`config.mk`:
```
export PLATFORM = asap7
export DESIGN_NAME = sll_multicycle_flat
export DESIGN_NICKNAME = d
export VERILOG_FILES = /design/src/rtl/sll_multicycle_if.sv /design/src/rtl/sll_multicycle.sv /design/src/flat_wrapper.sv
export SDC_FILE = /design/constraint.sdc
export NUM_CORES = 1
export LEC_CHECK = 0
export BUFFER_PORTS_ARGS = -buffer_cell BUFx2_ASAP7_75t_R
export CAP_MARGIN = 20
export CORE_MARGIN = 2
export CORE_UTILIZATION = 52
export CORNER = BC
export CTS_CLUSTER_SIZE = 25
export DETAILED_ROUTE_END_ITERATION = 7
export PLACE_DENSITY = 0.91
export REMOVE_ABC_BUFFERS = 1
export SKIP_LAST_GASP = 1
export SYNTH_ARGS = -nofsm -noshare
export SYNTH_HDL_FRONTEND = slang
export SYNTH_SLANG_ARGS = --single-unit
```
`constraint.sdc`:
```
# times in ps, capacitances in fF
create_clock -name clock -period 185 [get_ports clock]
set_input_delay 9.25 -clock clock [delete_from_list [all_inputs] [get_ports clock]]
set_output_delay 9.25 -clock clock [all_outputs]
set_load 1 [all_outputs]
```
`src/rtl/sll_multicycle_if.sv`:
```
// Handshake bundle between the ALU issue logic and the multicycle left shifter.
interface sll_multicycle_if;
    logic        in_valid;
    logic        in_ready;
    logic [31:0] A;
    logic [4:0]  amount;
    logic        out_valid;
    logic        out_ready;
    logic [31:0] result;
    logic        lost;
    logic        busy;

    // Shifter side
    modport slave (
        input  in_valid, A, amount, out_ready,
        output in_ready, out_valid, result, lost, busy
    );

    // Issue-logic side
    modport master (
        output in_valid, A, amount, out_ready,
        input  in_ready, out_valid, result, lost, busy
    );
endinterface

```
`src/rtl/sll_multicycle.sv`:
```
// Multicycle logical left shifter: resolves one shift-amount bit per clock
// (weights 16, 8, 4, 2, 1), fixed five-cycle latency, reports lost 1 bits.
module sll_multicycle (
    input  logic              clock,
    input  logic              reset,
    sll_multicycle_if.slave   bus
);

    typedef enum logic [1:0] {
        IDLE  = 2'd0,
        SHIFT = 2'd1,
        DONE  = 2'd2
    } state_t;

    state_t      state_q;
    logic [31:0] data_q;
    logic [4:0]  amt_q;
    logic [2:0]  step_q;
    logic        lost_q;
    logic        in_ready_q;
    logic        out_valid_q;
    logic        busy_q;

    logic        step_bit;
    logic [31:0] step_data;
    logic        step_lost;
    logic [31:0] data_d;
    logic        lost_d;

    // One shift step: pick the amount bit and shifted value for the current weight
    always_comb begin
        step_bit  = 1'b0;
        step_data = data_q;
        step_lost = 1'b0;
        case (step_q)
            3'd0: begin
                step_bit  = amt_q[4];
                step_data = {data_q[15:0], 16'b0};
                step_lost = |data_q[31:16];
            end
            3'd1: begin
                step_bit  = amt_q[3];
                step_data = {data_q[23:0], 8'b0};
                step_lost = |data_q[31:24];
            end
            3'd2: begin
                step_bit  = amt_q[2];
                step_data = {data_q[27:0], 4'b0};
                step_lost = |data_q[31:28];
            end
            3'd3: begin
                step_bit  = amt_q[1];
                step_data = {data_q[29:0], 2'b0};
                step_lost = |data_q[31:30];
            end
            3'd4: begin
                step_bit  = amt_q[0];
                step_data = {data_q[30:0], 1'b0};
                step_lost = data_q[31];
            end
            default: begin
                step_bit  = 1'b0;
                step_data = data_q;
                step_lost = 1'b0;
            end
        endcase
        data_d = step_bit ? step_data : data_q;
        lost_d = lost_q | (step_bit & step_lost);
    end

    // Control FSM with registered handshake outputs; no early exit for amount=0
    always_ff @(posedge clock or negedge reset) begin
        if (!reset) begin
            state_q     <= IDLE;
            data_q      <= 32'h0;
            amt_q       <= 5'd0;
            step_q      <= 3'd0;
            lost_q      <= 1'b0;
            in_ready_q  <= 1'b1;
            out_valid_q <= 1'b0;
            busy_q      <= 1'b0;
        end else begin
            case (state_q)
                IDLE: begin
                    if (bus.in_valid) begin
                        data_q     <= bus.A;
                        amt_q      <= bus.amount;
                        step_q     <= 3'd0;
                        lost_q     <= 1'b0;
                        state_q    <= SHIFT;
                        in_ready_q <= 1'b0;
                        busy_q     <= 1'b1;
                    end
                end
                SHIFT: begin
                    data_q <= data_d;
                    lost_q <= lost_d;
                    step_q <= step_q + 3'd1;
                    if (step_q == 3'd4) begin
                        state_q     <= DONE;
                        out_valid_q <= 1'b1;
                    end
                end
                DONE: begin
                    // Input offers are ignored here; only the output handshake matters
                    if (bus.out_ready) begin
                        state_q     <= IDLE;
                        out_valid_q <= 1'b0;
                        busy_q      <= 1'b0;
                        in_ready_q  <= 1'b1;
                    end
                end
                default: begin
                    state_q     <= IDLE;
                    in_ready_q  <= 1'b1;
                    out_valid_q <= 1'b0;
                    busy_q      <= 1'b0;
                end
            endcase
        end
    end

    assign bus.in_ready  = in_ready_q;
    assign bus.out_valid = out_valid_q;
    assign bus.busy      = busy_q;
    assign bus.result    = data_q;
    assign bus.lost      = lost_q;

endmodule

```
`src/flat_wrapper.sv`:
```
// flat-port wrapper written by rule: the top's interface ports become plain ports
module sll_multicycle_flat 
  (clock, reset, bus_in_valid, bus_A, bus_amount, bus_out_ready, bus_in_ready, bus_out_valid, bus_result, bus_lost, bus_busy);
  sll_multicycle_if bus_i ();
  input  logic clock;
  input  logic reset;
  input wire logic [$bits(bus_i.in_valid)-1:0] bus_in_valid;
  input wire logic [$bits(bus_i.A)-1:0] bus_A;
  input wire logic [$bits(bus_i.amount)-1:0] bus_amount;
  input wire logic [$bits(bus_i.out_ready)-1:0] bus_out_ready;
  output wire logic [$bits(bus_i.in_ready)-1:0] bus_in_ready;
  output wire logic [$bits(bus_i.out_valid)-1:0] bus_out_valid;
  output wire logic [$bits(bus_i.result)-1:0] bus_result;
  output wire logic [$bits(bus_i.lost)-1:0] bus_lost;
  output wire logic [$bits(bus_i.busy)-1:0] bus_busy;
  assign bus_i.in_valid = bus_in_valid;
  assign bus_i.A = bus_A;
  assign bus_i.amount = bus_amount;
  assign bus_i.out_ready = bus_out_ready;
  assign bus_in_ready = bus_i.in_ready;
  assign bus_out_valid = bus_i.out_valid;
  assign bus_result = bus_i.result;
  assign bus_lost = bus_i.lost;
  assign bus_busy = bus_i.busy;
  sll_multicycle u_core (.clock(clock), .reset(reset), .bus(bus_i));
endmodule
```
`asap7_excerpts/config.mk`:
```
# From asap7/config.mk (excerpt)
# A value set with ?= is a default, which the design's own settings replace.
export DONT_USE_CELLS          = *x1p*_ASAP7* *xp*_ASAP7*
export DONT_USE_CELLS          += SDF* ICG*
export PLACE_DENSITY ?= 0.60
export MIN_ROUTING_LAYER       ?= M2
export MIN_CLK_ROUTING_LAYER   ?= M4
export MAX_ROUTING_LAYER       ?= M7
```
`asap7_excerpts/tech.lef`:
```
# From asap7/lef/asap7_tech_1x_201209.lef (excerpt)
LAYER M1
  TYPE ROUTING ;
  DIRECTION VERTICAL ;
  PITCH 0.036 ;
  WIDTH 0.018 ;
END M1
LAYER M2
  TYPE ROUTING ;
  DIRECTION HORIZONTAL ;
  WIDTH 0.018 ;
  PITCH 0.045 0.036 ;
END M2
LAYER M3
  TYPE ROUTING ;
  DIRECTION VERTICAL ;
  PITCH 0.036 ;
  WIDTH 0.018 ;
END M3
LAYER M4
  TYPE ROUTING ;
  DIRECTION HORIZONTAL ;
  PITCH 0.048 ;
  WIDTH 0.024 ;
END M4
LAYER M5
  TYPE ROUTING ;
  DIRECTION VERTICAL ;
  PITCH 0.048 ;
  WIDTH 0.024 ;
END M5
LAYER M6
  TYPE ROUTING ;
  DIRECTION HORIZONTAL ;
  PITCH 0.064 ;
  WIDTH 0.032 ;
END M6
LAYER M7
  TYPE ROUTING ;
  DIRECTION VERTICAL ;
  PITCH 0.064 ;
  WIDTH 0.032 ;
  TYPE ROUTING ;
  DIRECTION VERTICAL ;
END M7
# From asap7/lef/asap7sc7p5t_28_R_1x_220121a.lef (excerpt)
SITE asap7sc7p5t
  CLASS CORE ;
  SIZE 0.054 BY 0.270 ;
END asap7sc7p5t
```
`asap7_excerpts/setRC.tcl`:
```
# From asap7/setRC.tcl (excerpt)
# kohm/um and fF/um, for estimates until the routed wires are extracted.
set_layer_rc -layer M2 -resistance 4.62311E-02 -capacitance 1.84542E-01
set_layer_rc -layer M3 -resistance 3.63251E-02 -capacitance 1.53955E-01
set_layer_rc -layer M4 -resistance 2.03083E-02 -capacitance 1.89434E-01
set_layer_rc -layer M5 -resistance 1.93005E-02 -capacitance 1.71593E-01
set_layer_rc -layer M6 -resistance 1.18619E-02 -capacitance 1.76146E-01
set_layer_rc -layer M7 -resistance 1.25311E-02 -capacitance 1.47030E-01
set_wire_rc -signal -resistance 3.23151E-02 -capacitance 1.73323E-01
set_wire_rc -clock -resistance 5.13971E-02 -capacitance 1.44549E-01
```
`asap7_excerpts/cells.lib`:
```
/* An excerpt, not the whole library; the values are those that the flow read. It holds, for a
   selection of cell families, the type with the most total area after synthesis of run 1. It also
   covers part of the worst setup path after synthesis of run 1. Delay tables are given for some
   arcs of that path, cut to the rows and columns near its slews and loads. Where several tables fit
   an arc's edges, the slowest sets its delay; tables that set no delay on this path are left out.
   The other tables are samples, cut to their first index points. Units and nominal conditions, the
   same in each file, are given once. Everything else is left out. */
/* asap7/lib/NLDM/asap7sc7p5t_AO_RVT_FF_nldm_211120.lib.gz */
library (asap7sc7p5t_AO_RVT_FF_nldm_211120) {
  delay_model : table_lookup;
  capacitive_load_unit (1,ff);
  leakage_power_unit : "1pW";
  time_unit : "1ps";
  voltage_unit : "1V";
  nom_temperature : 0;
  nom_voltage : 0.77;
  operating_conditions (PVT_0P77V_0C) {
    process : 1;
    temperature : 0;
    voltage : 0.77;
  }
  lu_table_template (delay_template_7x7_x1) {
    variable_1 : input_net_transition;
    variable_2 : total_output_net_capacitance;
  }
  cell (AO21x1_ASAP7_75t_R) {
    area : 0.08748;
    leakage_power () {
      value : 82.0151;
    }
    pin (Y) {
      direction : output;
      function : "(A1 * A2) + (B)";
    }
    pin (A1) {
      direction : input;
      capacitance : 0.620008;
    }
    pin (A2) {
      direction : input;
      capacitance : 0.634173;
    }
    pin (B) {
      direction : input;
      capacitance : 0.634463;
    }
  }
  cell (AO21x2_ASAP7_75t_R) {
    area : 0.10206;
    pin (Y) {
      direction : output;
      function : "(A1 * A2) + (B)";
      timing () {
        related_pin : "A2";
        timing_sense : positive_unate;
        timing_type : combinational;
        cell_rise (delay_template_7x7_x1) {
          index_1 ("5, 10, 20");
          index_2 ("1.44, 2.88");
          values ( \
            "15.0702, 17.6039", \
            "16.5757, 19.0694", \
            "19.1779, 21.6981" \
          );
        }
      }
    }
    pin (A1) {
      direction : input;
      capacitance : 0.619635;
    }
    pin (A2) {
      direction : input;
      capacitance : 0.635558;
    }
    pin (B) {
      direction : input;
      capacitance : 0.635811;
    }
  }
  cell (AOI22x1_ASAP7_75t_R) {
    area : 0.1458;
    pin (Y) {
      direction : output;
      function : "(!A1 * !B1) + (!A1 * !B2) + (!A2 * !B1) + (!A2 * !B2)";
      timing () {
        related_pin : "B1";
        timing_sense : negative_unate;
        timing_type : combinational;
        when : "(!A1 * A2 * B2)";
        cell_rise (delay_template_7x7_x1) {
          index_1 ("10, 20");
          index_2 ("0.72, 1.44");
          values ( \
            "10.5773, 12.4419", \
            "12.6833, 14.7445" \
          );
        }
      }
    }
    pin (A1) {
      direction : input;
      capacitance : 1.19891;
    }
    pin (A2) {
      direction : input;
      capacitance : 1.33496;
    }
    pin (B1) {
      direction : input;
      capacitance : 1.10319;
    }
    pin (B2) {
      direction : input;
      capacitance : 1.24856;
    }
  }
}
/* asap7/lib/NLDM/asap7sc7p5t_INVBUF_RVT_FF_nldm_220122.lib.gz */
library (asap7sc7p5t_INVBUF_RVT_FF_nldm_211120) {
  lu_table_template (delay_template_7x7_x1) {
    variable_1 : input_net_transition;
    variable_2 : total_output_net_capacitance;
  }
  cell (BUFx2_ASAP7_75t_R) {
    area : 0.0729;
    pin (Y) {
      direction : output;
      function : "A";
      timing () {
        related_pin : "A";
        timing_sense : positive_unate;
        timing_type : combinational;
        cell_fall (delay_template_7x7_x1) {
          index_1 ("5, 10, 20, 40");
          index_2 ("2.88, 5.76, 11.52");
          values ( \
            "15.6055, 19.421, 26.363", \
            "17.2451, 21.0313, 27.9712", \
            "20.3794, 24.1683, 31.066", \
            "25.2633, 29.1814, 36.1697" \
          );
        }
      }
    }
    pin (A) {
      direction : input;
      capacitance : 0.577042;
    }
  }
  cell (BUFx3_ASAP7_75t_R) {
    area : 0.08748;
    pin (Y) {
      direction : output;
      function : "A";
      timing () {
        related_pin : "A";
        timing_sense : positive_unate;
        timing_type : combinational;
        cell_fall (delay_template_7x7_x1) {
          index_1 ("20, 40");
          index_2 ("5.76, 11.52");
          values ( \
            "21.196, 26.0084", \
            "26.0286, 30.9357" \
          );
        }
      }
    }
    pin (A) {
      direction : input;
      capacitance : 0.693513;
    }
  }
  cell (INVx1_ASAP7_75t_R) {
    area : 0.04374;
    leakage_power () {
      value : 32.6162;
    }
    pin (Y) {
      direction : output;
      function : "!A";
    }
    pin (A) {
      direction : input;
      capacitance : 0.683716;
    }
  }
}
/* asap7/lib/NLDM/asap7sc7p5t_OA_RVT_FF_nldm_211120.lib.gz */
library (asap7sc7p5t_OA_RVT_FF_nldm_211120) {
  lu_table_template (delay_template_7x7_x1) {
    variable_1 : input_net_transition;
    variable_2 : total_output_net_capacitance;
  }
  cell (OA21x2_ASAP7_75t_R) {
    area : 0.10206;
    leakage_power () {
      value : 118.393;
    }
    pin (Y) {
      direction : output;
      function : "(A1 * B) + (A2 * B)";
    }
    pin (A1) {
      direction : input;
      capacitance : 0.618357;
    }
    pin (A2) {
      direction : input;
      capacitance : 0.64849;
    }
    pin (B) {
      direction : input;
      capacitance : 0.636321;
    }
  }
  cell (OA33x2_ASAP7_75t_R) {
    area : 0.1458;
    pin (Y) {
      direction : output;
      function : "(A1 * B1) + (A1 * B2) + (A1 * B3) + (A2 * B1) + (A2 * B2) + (A2 * B3) + (A3 * B1) + (A3 * B2) + (A3 * B3)";
      timing () {
        related_pin : "A1";
        timing_sense : positive_unate;
        timing_type : combinational;
        when : "(!A2 * !A3 * B1 * B2 * B3)";
        cell_fall (delay_template_7x7_x1) {
          index_1 ("10, 20");
          index_2 ("1.44, 2.88");
          values ( \
            "30.4004, 33.4524", \
            "32.0717, 35.1144" \
          );
        }
      }
    }
    pin (A1) {
      direction : input;
      capacitance : 0.578531;
    }
    pin (A2) {
      direction : input;
      capacitance : 0.549407;
    }
    pin (A3) {
      direction : input;
      capacitance : 0.613542;
    }
    pin (B1) {
      direction : input;
      capacitance : 0.612837;
    }
    pin (B2) {
      direction : input;
      capacitance : 0.593412;
    }
    pin (B3) {
      direction : input;
      capacitance : 0.648884;
    }
  }
}
/* asap7/lib/NLDM/asap7sc7p5t_SIMPLE_RVT_FF_nldm_211120.lib.gz */
library (asap7sc7p5t_SIMPLE_RVT_FF_nldm_250407) {
  cell (AND3x1_ASAP7_75t_R) {
    area : 0.08748;
    cell_leakage_power : 64.4823;
    leakage_power () {
      value : 64.4823;
    }
    pin (Y) {
      direction : output;
      function : "(A * B * C)";
    }
    pin (A) {
      direction : input;
      capacitance : 0.653322;
    }
    pin (B) {
      direction : input;
      capacitance : 0.612447;
    }
    pin (C) {
      direction : input;
      capacitance : 0.645417;
    }
  }
}
/* asap7/lib/NLDM/asap7sc7p5t_SEQ_RVT_FF_nldm_220123.lib */
library (asap7sc7p5t_SEQ_RVT_FF_nldm_220123) {
  lu_table_template (delay_template_7x7) {
    variable_1 : input_net_transition;
    variable_2 : total_output_net_capacitance;
  }
  power_lut_template (passive_power_template_7x1) {
    variable_1 : input_transition_time;
  }
  cell (DFFASRHQNx1_ASAP7_75t_R) {
    area : 0.37908;
    leakage_power () {
      value : 190.671;
    }
    pin (QN) {
      direction : output;
      function : "IQN";
      timing () {
        related_pin : "CLK";
        timing_sense : non_unate;
        timing_type : rising_edge;
        cell_fall (delay_template_7x7) {
          index_1 ("5, 10");
          index_2 ("2.88, 5.76");
          values ( \
            "46.7566, 56.3899", \
            "48.2945, 57.9249" \
          );
        }
      }
    }
    pin (CLK) {
      direction : input;
      capacitance : 0.503152;
      internal_power () {
        when : "(!D * !RESETN * !SETN * !QN)";
        rise_power (passive_power_template_7x1) {
          index_1 ("5, 10, 20");
          values ( \
            "0.3345, 0.32966, 0.324972" \
          );
        }
      }
    }
    pin (D) {
      direction : input;
      capacitance : 0.623429;
    }
    pin (RESETN) {
      direction : input;
      capacitance : 0.802909;
    }
    pin (SETN) {
      direction : input;
      capacitance : 1.16446;
    }
    ff (IQN,IQNN) {
      clear : "!SETN";
      clocked_on : "CLK";
      next_state : "!D";
      preset : "!RESETN";
    }
  }
}
```
[Cells and area after synthesis of run 1, for the excerpt's cell types]
Cells by type
  DFFASRHQNx1: number 46, area of all instances 17.438 um^2
  AO21x1: number 58, area of all instances 5.074 um^2
  OA21x2: number 35, area of all instances 3.572 um^2
  AND3x1: number 32, area of all instances 2.799 um^2
  INVx1: number 60, area of all instances 2.624 um^2
  BUFx2: number 29, area of all instances 2.114 um^2
  AO21x2: number 16, area of all instances 1.633 um^2
  AOI22x1: number 6, area of all instances 0.875 um^2
  BUFx3: number 8, area of all instances 0.700 um^2
  OA33x2: number 3, area of all instances 0.437 um^2
  types not in the excerpt (25): number 174, area of all instances 19.698 um^2
  total: number 467, area of all instances 56.964 um^2

[Worst setup path after synthesis of run 1, arc by arc]
No wires, ideal clock.
Start of the path
  path type: register to register
  launch clock arrival: 0.0 ps
Arc by arc
  DFFASRHQNx1: arc CLK->QN, edges rise->fall, slew at the input 0.0 ps, fanout 6, output load 4.70 fF, arc delay 51.3 ps, output arrival 51.3 ps
  BUFx3: arc A->Y, edges fall->fall, slew at the input 35.4 ps, fanout 10, output load 5.92 fF, arc delay 25.1 ps, output arrival 76.4 ps
  BUFx2: arc A->Y, edges fall->fall, slew at the input 13.9 ps, fanout 10, output load 5.97 fF, arc delay 22.5 ps, output arrival 98.9 ps
  BUFx2: arc A->Y, edges fall->fall, slew at the input 17.9 ps, fanout 10, output load 6.31 fF, arc delay 24.2 ps, output arrival 123.0 ps
  OA33x2: arc A1->Y, edges fall->fall, slew at the input 18.7 ps, fanout 1, output load 1.10 fF, arc delay 31.1 ps, output arrival 154.2 ps
  AOI22x1: arc B1->Y, edges fall->rise, slew at the input 11.4 ps, fanout 1, output load 0.64 fF, arc delay 10.6 ps, output arrival 164.8 ps
  AO21x2: arc A2->Y, edges rise->rise, slew at the input 15.6 ps, fanout 1, output load 0.62 fF, arc delay 16.6 ps, output arrival 181.4 ps
At the end point
  arrival: 181.4 ps
  data required time: 170.4 ps
  slack: -11.1 ps

==> flow_metrics.tcl, run 1 <==
set metrics [dict create \
    status "finished, violations left" \
    routed_wirelength_mm 1.81 \
    portBuffers 76 \
    cts.htree.levels 2 \
    yosys-top-cells-count "INVx1, AO21x1, DFFASRHQNx1" \
    n_fill_cell 497 \
    p_int_mw 2.59 \
    hold_path_depth 5 \
    drive_gt1_share_pct 47.7 \
    hold_class "in2reg" \
    cts_tree "built" \
    first_global_vias 5154 \
    hold_ws_ps -0.888 \
    overflow 0 \
    num_antenna_cells 0 \
    setup_viol 32 \
    routabilityCongestion 0.661 \
    grt-busiest-layer "M2" \
    fin_cells 745 \
    p_clk_share_pct 4.9 \
    setup_slack_ps -23.6 \
    syn_area_per_cell_sq_um 0.122 \
    yosysMostFrequentCell "INVx1" \
    cts_root_buf "BUFx2" \
    arrival_ps 239 \
    combPwrFrac_pct 77.0 \
    firstDrtPassIters 4 \
    insertion_delay_ps 45 \
    skew_ps 5.87 \
    cts_made_buffers 5 \
    grt_pass1_wl_mm 2.68 \
    rsz0062_at_grt "yes" \
    start_util_pct 53.5 \
    final.min_clock_period_ps 209 \
    synth-seq-cells 46 \
    grt_max_degree 32 \
    dpl_worst_slack_ps -11.3 \
    power_frac_seq_pct 18.1 \
    core_area_sq_um 106 \
    drt_iter0_markers 276 \
    worst_pin_slew_ps 80.0 \
    start_kind "register" \
    worst_path_largest_cell_delay_ps 62 \
    grt_util_m2_pct 20.5 \
    clk_pin_slew_ps 35 \
    placed_cells 674 \
    ir_worst_vdd_mv 25.7 \
    synthArstFlopShare_pct 100 \
    hold_violations 8 \
    grt_use_m4_pct 3.31 \
    die_area_sq_um 209 \
    grt.m3_usage_pct 20.0 \
    worstSetupPathType "reg2reg" \
    chipWidth_um 14.5 \
    required_ps 215 \
    leakagePower_nw 41.4 \
    reg2reg_depth 5 \
    rows 38 \
    yosys.area.top_type "DFFASRHQNx1" \
    synth_area_sq_um 57.0 \
    power_density_nw_per_um2 61500 \
    drcViolationCount 0 \
    clockBufferDepth 2 \
    place_area_sq_um 68.7 \
    ios 77 \
    cp_slowest_cell "DFFASRHQNx1" \
    grt_use_total_pct 9.64 \
    synth_ff_type "DFFASRHQNx1" \
    ys_seq_area_share_pct 30.6 \
    syn2layout_area_growth_pct 31.7 \
    netlist.area_leader.share_pct 30.6 \
    route.detailed.wl_per_inst_um 2.43 \
    dp_hpwl_mm 1.21 \
    total_power_mw 4.61 \
    period_share_pct 113 \
    power.switching_mw 2.03 \
    via_count 5850 \
    cp-end-kind "register" \
    drtAntennaViolNets 0 \
    synth_cell_types 35 \
    yosysWarnings 1 \
    postLayoutCellArea_sq_um 75.0 \
    sw_frac_of_total_pct 43.9 \
    max_cap_violations 0 \
    critPathBufInv 1 \
    layout.nets 709 \
    crit_chain "BUFx4f > OR3x1 > OA211x2 > OAI21x1 > AO21x1" \
    netlist_instances 467 \
    crit_family "flip-flops" \
    synthTopCellsByArea "DFFASRHQNx1, AO21x1, OA21x2" \
    failed_checks "hold timing, setup timing" \
    fmax_mhz 4790 \
    numClockSinks 46 \
    final_max_slew_viol_count 0 \
    cp.depth 5 \
    slew_headroom_pct 75.0 \
    path_max_fanout 31 \
    die_y_um 14.5 \
    drt-vias-per-instance 7.85 \
]
[area by class of cell]
class	count	area [sq um]	area share (%)
Clock buffer	6	0.598	0.797
Tap cell	76	2.22	2.95
Multi-Input combinational cell	314	33.2	44.2
Timing Repair Buffer	193	16.6	22.1
Sequential cell	46	17.4	23.2
Inverter	62	2.77	3.69
Clock inverter	2	0.190	0.253
Tie cell	46	2.01	2.68
[power by group through the flow]
stage | clock [mW] | combinational [mW] | sequential [mW]
finish | 0.226 | 3.55 | 0.835
global route | 0.231 | 3.65 | 0.842
CTS | 0.220 | 3.41 | 0.827
detailed placement | 0 | 3.27 | 0.845
global placement | 0 | 3.22 | 0.841
floorplan | 0 | 2.26 | 0.966
[path summary, 6_finish.rpt]
check | slack (ps) | to | start
setup / recovery | -24 | u_core.bus.result[14] | u_core.step_q[2]
hold / removal | -0.9 | u_core.bus.result[29] | bus_A[29]
setup reg to reg | -24 | u_core.bus.result[14] | u_core.step_q[2]
hold reg to reg | 39 | u_core.bus.lost | u_core.bus.lost
max in group asynchronous | 147 | u_core.bus.in_ready | reset
min in group asynchronous | 2 | u_core.bus.busy | reset
[per-layer routing]
metal | share of wire, % | up-vias | wire length, um
M3 | 49 | 802 | 895
M7 | 0.44 | - | 8
M4 | 18 | 104 | 332
M2 | 27 | 2881 | 486
M5 | 4.9 | 8 | 89
M6 | 0.11 | 4 | 2
M1 | - | 2051 | -
[state kept, by name, indices dropped and copies added, names as in the netlist]
register,count
u_core.amt_q,5
u_core.bus.busy,1
u_core.bus.in_ready,1
u_core.bus.lost,1
u_core.bus.out_valid,1
u_core.bus.result,32
u_core.state_q,2
u_core.step_q,3
[what timing repair did]
action | 4_1_cts | 5_1_grt
hold buffers | 45 | 4
endpoints found under the setup margin | 33 | 34
setup buffers | 4 | 4
pin swaps | 8 | 5
gates resized for setup | 11 | 7
endpoints found under the hold margin | 56 | 4
gates cloned | 4 | 2
[metrics by stage]
stage	TNS [ps]	utilization (%)
after floorplan	-7713	-
after global placement	-183	64.6
after detailed placement	-286	64.6
after CTS	-313	69.4
after global routing	-525	70.5
final	-480	70.5
[worst min-delay path: cells and delay by family]
kind,cells,cell delay (ps)
buffers and inverters,3,27
AO/OA/AOI/OAI,2,22
[placed cells by master, fill, tap and decap left out, types with 12 or more instances in the layout]
cell type / instances
AND2x2: 27
AND3x1: 32
AND4x1: 12
AO21x1: 58
AO21x2: 16
AO32x1: 17
BUFx2: 132
BUFx3: 39
BUFx6f: 23
DFFASRHQNx1: 46
INVx1: 59
NOR2x1: 20
OA21x2: 35
OA222x2: 12
OAI22x1: 19
TIEHIx1: 46
[kinds of logic after synthesis]
kind of cell | Yosys count | share of synthesized area [%]
xor gates and xnor gates | 1 | 0.282
DFF | 46 | 30.6
buffers and inverters | 106 | 11.5
AOI/OAI and AO/OA | 190 | 37.9
other | 1 | 0.0768
and+or+nand+nor | 123 | 19.6
Note: power is estimated with default switching activity, not from simulation.
==> run 2, diff against run 1 <==
--- a/config.mk
+++ b/config.mk
@@ -8,11 +8,11 @@
 export BUFFER_PORTS_ARGS = -buffer_cell BUFx2_ASAP7_75t_R
 export CAP_MARGIN = 20
 export CORE_MARGIN = 2
-export CORE_UTILIZATION = 52
+export CORE_UTILIZATION = 35
 export CORNER = BC
 export CTS_CLUSTER_SIZE = 25
 export DETAILED_ROUTE_END_ITERATION = 7
-export PLACE_DENSITY = 0.91
+export PLACE_DENSITY = 0.7
 export REMOVE_ABC_BUFFERS = 1
 export SKIP_LAST_GASP = 1
 export SYNTH_ARGS = -nofsm -noshare
==> run 2 against run 1 <==
The flow finishes with violations (setup timing). Critical path type unchanged. Clock skew decreased by 2.1 ps. Register-to-register slack better by 9 ps. Sequential share of layout area fell by 0.79 points. Core utilization is 21 points lower. Hold slack improved by 1.2 ps. Largest cell class unchanged. Highest routed layer is now M5.
==> flow_metrics.tcl, run 2 (synthesis gave the netlist of run 1 again) <==
set metrics [dict create \
    num_antenna_cells 0 \
    power_density_nw_per_um2 59800 \
    die_y_um 16.8 \
    slew_headroom_pct 76.1 \
    largest_reg_flops 32 \
    final.min_clock_period_ps 199 \
    grt_use_total_pct 7.39 \
    leakagePower_nw 43.0 \
    seq_area_sq_um 17.4 \
    cp-end-kind "register" \
    hold_ws_ps 0.322 \
    path_max_fanout 32 \
    clockBufferDepth 2 \
    failed_checks "setup timing" \
    route.detailed.wl_per_inst_um 2.23 \
    max_cap_violations 0 \
    placed_cells 706 \
    fmax_mhz 5010 \
    place_area_sq_um 70.5 \
    final_common_cell "BUFx2" \
    dp_hpwl_mm 1.33 \
    final_max_slew_viol_count 0 \
    hold_violations 0 \
    dpl_worst_slack_ps -12.9 \
    cts_tree "built" \
    start_kind "register" \
    routed_wirelength_mm 1.76 \
    cts_made_buffers 5 \
    first_global_vias 5127 \
    firstDrtPassIters 4 \
    drcViolationCount 0 \
    grt_pass1_wl_mm 2.73 \
    ios 77 \
    cts.htree.levels 2 \
    skew_ps 3.73 \
    overflow 0 \
    rsz0062_at_grt "yes" \
    cp_slowest_cell "DFFASRHQNx1" \
    clk_pin_slew_ps 23 \
    worst_path_largest_cell_delay_ps 57 \
    hold_path_depth 5 \
    required_ps 217 \
    chipWidth_um 16.8 \
    status "finished, violations left" \
    drt_iter0_markers 223 \
    portBuffers 76 \
    syn2layout_area_growth_pct 36.4 \
    numClockSinks 46 \
    via_count 5637 \
    drt-vias-per-instance 7.13 \
    rows 46 \
    reg2reg_depth 6 \
    fin_cells 791 \
    core_area_sq_um 158 \
    start_util_pct 36.1 \
    arrival_ps 232 \
    routabilityCongestion 0.590 \
    crit_chain "BUFx5 > AND2x2 > AO21x1 > OA222x2 > OA21x2 > OAI22x1" \
    ir_worst_vdd_mv 11.6 \
    setup_viol 33 \
    postLayoutCellArea_sq_um 77.7 \
    grt_max_degree 34 \
    period_share_pct 108 \
    worst_pin_slew_ps 76.4 \
    drtAntennaViolNets 0 \
    layout.nets 739 \
    hold_class "in2reg" \
    drive_gt1_share_pct 49.5 \
    worstSetupPathType "reg2reg" \
    n_fill_cell 845 \
    mostFrequentLayoutCells "BUFx2, INVx1, AO21x1" \
    insertion_delay_ps 46 \
    multi_input_comb_area_sq_um 33.1 \
    setup_slack_ps -14.4 \
    cts_root_buf "BUFx4" \
    die_area_sq_um 281 \
]
==> run 2: cell types whose count changed in the layout (fill, tap and decap cells not counted), sizes merged <==
| cell | previous run | this run |
|---|---|---|
| BUF | 199 | 228 |
| INV | 64 | 65 |
==> run 2: routing by layer <==
layer | part of all wire [%] | up-vias | wire, um | track usage, %
M7 | 0 | - | 0 | 0
M6 | 0 | 0 | 0 | 0
M5 | 3.0 | 0 | 52 | 1.70
M4 | 13 | 55 | 228 | 2.41
M3 | 50 | 477 | 881 | 15.4
M2 | 34 | 2994 | 596 | 16.2
M1 | - | 2111 | - | -
==> run 2: metrics by stage <==
step / total power, mW / utilization, % / setup TNS (ps)
5_1_grt: 4.80 / 49.3 / -427
2_1_floorplan: 3.22 / - / -7713
3_3_place_gp: 4.19 / 44.7 / -164
4_1_cts: 4.61 / 48.8 / -220
6_report: 4.65 / 49.3 / -318
3_5_place_dp: 4.23 / 44.7 / -265
==> run 2: cell type report <==
cell class	count	area share [%]
multi-input combinational	314	42.6
timing repair buffer	223	24.3
sequential	46	22.4
inverter	62	3.57
tap	92	3.45
tie	46	2.59
clock buffer	5	0.657
clock inverter	3	0.375
==> run 2: critical path, delay by kind of cell, from the launching register on <==
family	cells	cell delay, ps
buffers and inverters	1	34
AO/OA/AOI/OAI	4	63
AND/OR/NAND/NOR	1	23
flip-flops	1	57
==> run 2: timing repair <==
item | 4_1_cts | 5_1_grt
endpoints found under the hold margin | 57 | 7
gates resized for setup | 15 | 2
hold buffers | 61 | 7
setup buffers | 5 | 2
endpoints found under the setup margin | 32 | 33
pin swaps | 6 | 1
cloned | 2 | 0
==> run 2: final timing paths <==
check                                 start                     to  slack (ps)
min in group asynchronous             reset    u_core.bus.in_ready           4
max reg2reg                u_core.step_q[0]  u_core.bus.result[27]         -14
min reg2reg                 u_core.bus.lost        u_core.bus.lost          40
max in group asynchronous             reset        u_core.amt_q[2]         143
min                               bus_A[17]  u_core.bus.result[17]         0.3
max                        u_core.step_q[0]  u_core.bus.result[27]         -14
==> run 2: report_power, final <==
group	internal [mW]	switching [mW]	leakage, nW
clock	0.0781	0.146	0.609
combinational	1.96	1.65	37.2
sequential	0.610	0.209	5.18
total	2.64	2.00	43.0
==> run 3, diff against run 2 <==
--- a/config.mk
+++ b/config.mk
@@ -14,7 +14,6 @@
 export DETAILED_ROUTE_END_ITERATION = 7
 export PLACE_DENSITY = 0.7
 export REMOVE_ABC_BUFFERS = 1
-export SKIP_LAST_GASP = 1
 export SYNTH_ARGS = -nofsm -noshare
 export SYNTH_HDL_FRONTEND = slang
 export SYNTH_SLANG_ARGS = --single-unit
==> run 3 against run 2 <==
The run ends with hold timing, setup timing unresolved. Flip-flop and latch count unchanged. First-iteration DRC count grew 7.2%. Hold slack got worse by 0.42 ps. Global-route usage did not move. Combinational power about the same. Clock power about the same. Wire length grew 0.40%. Clock skew grew 0.053 ps. Critical endpoint is now u_core.bus.result[29]. Highest routed layer is now M6.
==> flow_metrics.tcl, run 3 (synthesis gave the netlist of run 1 again) <==
set metrics [dict create \
    numClockSinks 46 \
    leakagePower_nw 43.0 \
    route.detailed.wl_per_inst_um 2.23 \
    first_global_vias 5127 \
    drt_iter0_markers 239 \
    hold_class "in2reg" \
    rows 46 \
    p_int_mw 2.65 \
    cts_root_buf "BUFx4" \
    fmax_mhz 5010 \
    firstDrtPassIters 4 \
    routed-wl-m4_um 231 \
    largest_reg_flops 32 \
    cts_made_buffers 5 \
    cp.depth 6 \
    final_common_cell "BUFx2" \
    required_ps 218 \
    grt_pass1_wl_mm 2.73 \
    start_util_pct 36.1 \
    worstSetupPathType "reg2reg" \
    status "finished, violations left" \
    placed_cells 706 \
    routabilityCongestion 0.590 \
    clk_pin_slew_ps 23 \
    failed_checks "hold timing, setup timing" \
    grt-busiest-layer "M2" \
    via_count 5692 \
    setup_slack_ps -14.6 \
    skew_ps 3.78 \
    mostFrequentLayoutCells "BUFx2, INVx1, AO21x1" \
    ios 77 \
    core_area_sq_um 158 \
    cts_tree "built" \
    critPathBufInv 1 \
    power.switching_mw 2.00 \
    start_kind "register" \
    arrival_ps 232 \
    cp-end-kind "register" \
    hold_violations 2 \
    slew_headroom_pct 75.7 \
    n_fill_cell 844 \
    overflow 0 \
    setup_viol 33 \
    combPwrFrac_pct 77.6 \
    reg2reg_depth 6 \
    final.min_clock_period_ps 200 \
    rsz0062_at_grt "yes" \
    die_area_sq_um 281 \
    power_density_nw_per_um2 59800 \
    path_max_fanout 32 \
    grt_max_degree 34 \
    grt_use_m4_pct 2.41 \
    portBuffers 76 \
    grt_util_m2_pct 16.2 \
    power_frac_seq_pct 17.6 \
    cp_slowest_cell "DFFASRHQNx1" \
    drcViolationCount 0 \
    dp_hpwl_mm 1.33 \
    hold_path_depth 5 \
    layout.nets 739 \
    die_y_um 16.8 \
    wl_m2_um 593 \
    crit_chain "BUFx5 > AND2x2 > AO21x1 > OA222x2 > OA21x2 > OAI22x1" \
    routed_wirelength_mm 1.77 \
    drive_gt1_share_pct 49.5 \
    num_antenna_cells 0 \
    fin_cells 791 \
    drt-vias-per-instance 7.20 \
    ir_worst_vdd_mv 11.6 \
    worst_path_largest_cell_delay_ps 57 \
    final_max_slew_viol_count 0 \
    chipWidth_um 16.8 \
    postLayoutCellArea_sq_um 77.7 \
    drtAntennaViolNets 0 \
    cts.htree.levels 2 \
    worst_pin_slew_ps 77.6 \
    period_share_pct 108 \
    insertion_delay_ps 46 \
    hold_ws_ps -0.0942 \
    sw_frac_of_total_pct 43.1 \
    clockBufferDepth 2 \
    max_cap_violations 0 \
    p_clk_share_pct 4.8 \
    crit_family "compound AO/OA/AOI/OAI gates" \
    syn2layout_area_growth_pct 36.4 \
    dpl_worst_slack_ps -12.9 \
    grt.m3_usage_pct 15.4 \
    place_area_sq_um 70.5 \
    grt_use_total_pct 7.39 \
    dr_wl_m3_um 888 \
]
## run 3: cell count changes in the layout (fill, tap and decap cells not counted)
cell / delta
BUFx4f: -1
BUFx6f: +1
## run 3: worst min-delay path, stage by stage
cell and delay (ps):
BUFx2 11, BUFx2 12, INVx1 4, AO32x1 16, OAI22x1 7
## run 3: routing by layer
metal | vias to the layer above | part of all wire (%)
M6 | 0 | 0.057
M1 | 2111 | -
M4 | 58 | 13
M3 | 506 | 50
M7 | - | 0
M2 | 3015 | 34
M5 | 2 | 2.9
## run 3: final cells by class
class | count | area (sq um) | area share (%)
Clock buffer | 5 | 0.510 | 0.657
Inverter | 62 | 2.77 | 3.56
Tap cell | 92 | 2.68 | 3.45
Clock inverter | 3 | 0.292 | 0.375
Tie cell | 46 | 2.01 | 2.59
Timing Repair Buffer | 223 | 18.9 | 24.4
Multi-Input combinational cell | 314 | 33.1 | 42.6
Sequential cell | 46 | 17.4 | 22.4
## run 3: path summary, 6_finish.rpt
kind                                  start                     to  slack [ps]
max                        u_core.step_q[0]  u_core.bus.result[29]         -15
min                               bus_A[17]  u_core.bus.result[17]       -0.09
max reg2reg                u_core.step_q[0]  u_core.bus.result[29]         -15
min reg2reg                 u_core.bus.lost        u_core.bus.lost          41
max in group asynchronous             reset        u_core.amt_q[2]         142
min in group asynchronous             reset    u_core.bus.in_ready           4
## run 3: timing repair
item | CTS | global route
gates cloned | 2 | 0
pin swaps | 7 | 1
endpoints found under the hold margin | 57 | 7
setup endpoints to repair | 32 | 33
gates resized for setup | 15 | 3
hold buffers | 61 | 7
setup buffers | 5 | 2
## run 3: power groups by stage
stage | sequential [mW] | combinational [mW] | clock (mW)
2_1_floorplan | 0.966 | 2.26 | 0
4_1_cts | 0.815 | 3.57 | 0.226
6_report | 0.819 | 3.61 | 0.224
3_3_place_gp | 0.829 | 3.36 | 0
3_5_place_dp | 0.833 | 3.40 | 0
5_1_grt | 0.827 | 3.74 | 0.237
## run 3: stage by stage
| stage | total power, mW | setup TNS, ps | utilization (%) | hold WS, ps |
|---|---|---|---|---|
| 3_5_place_dp | 4.23 | -265 | 44.7 | 22.4 |
| 4_1_cts | 4.61 | -220 | 48.8 | 0.0324 |
| 5_1_grt | 4.80 | -428 | 49.3 | 0.0376 |
| 3_3_place_gp | 4.19 | -164 | 44.7 | 21.6 |
| 6_report | 4.65 | -348 | 49.3 | -0.0942 |
| 2_1_floorplan | 3.22 | -7713 | - | -16.5 |
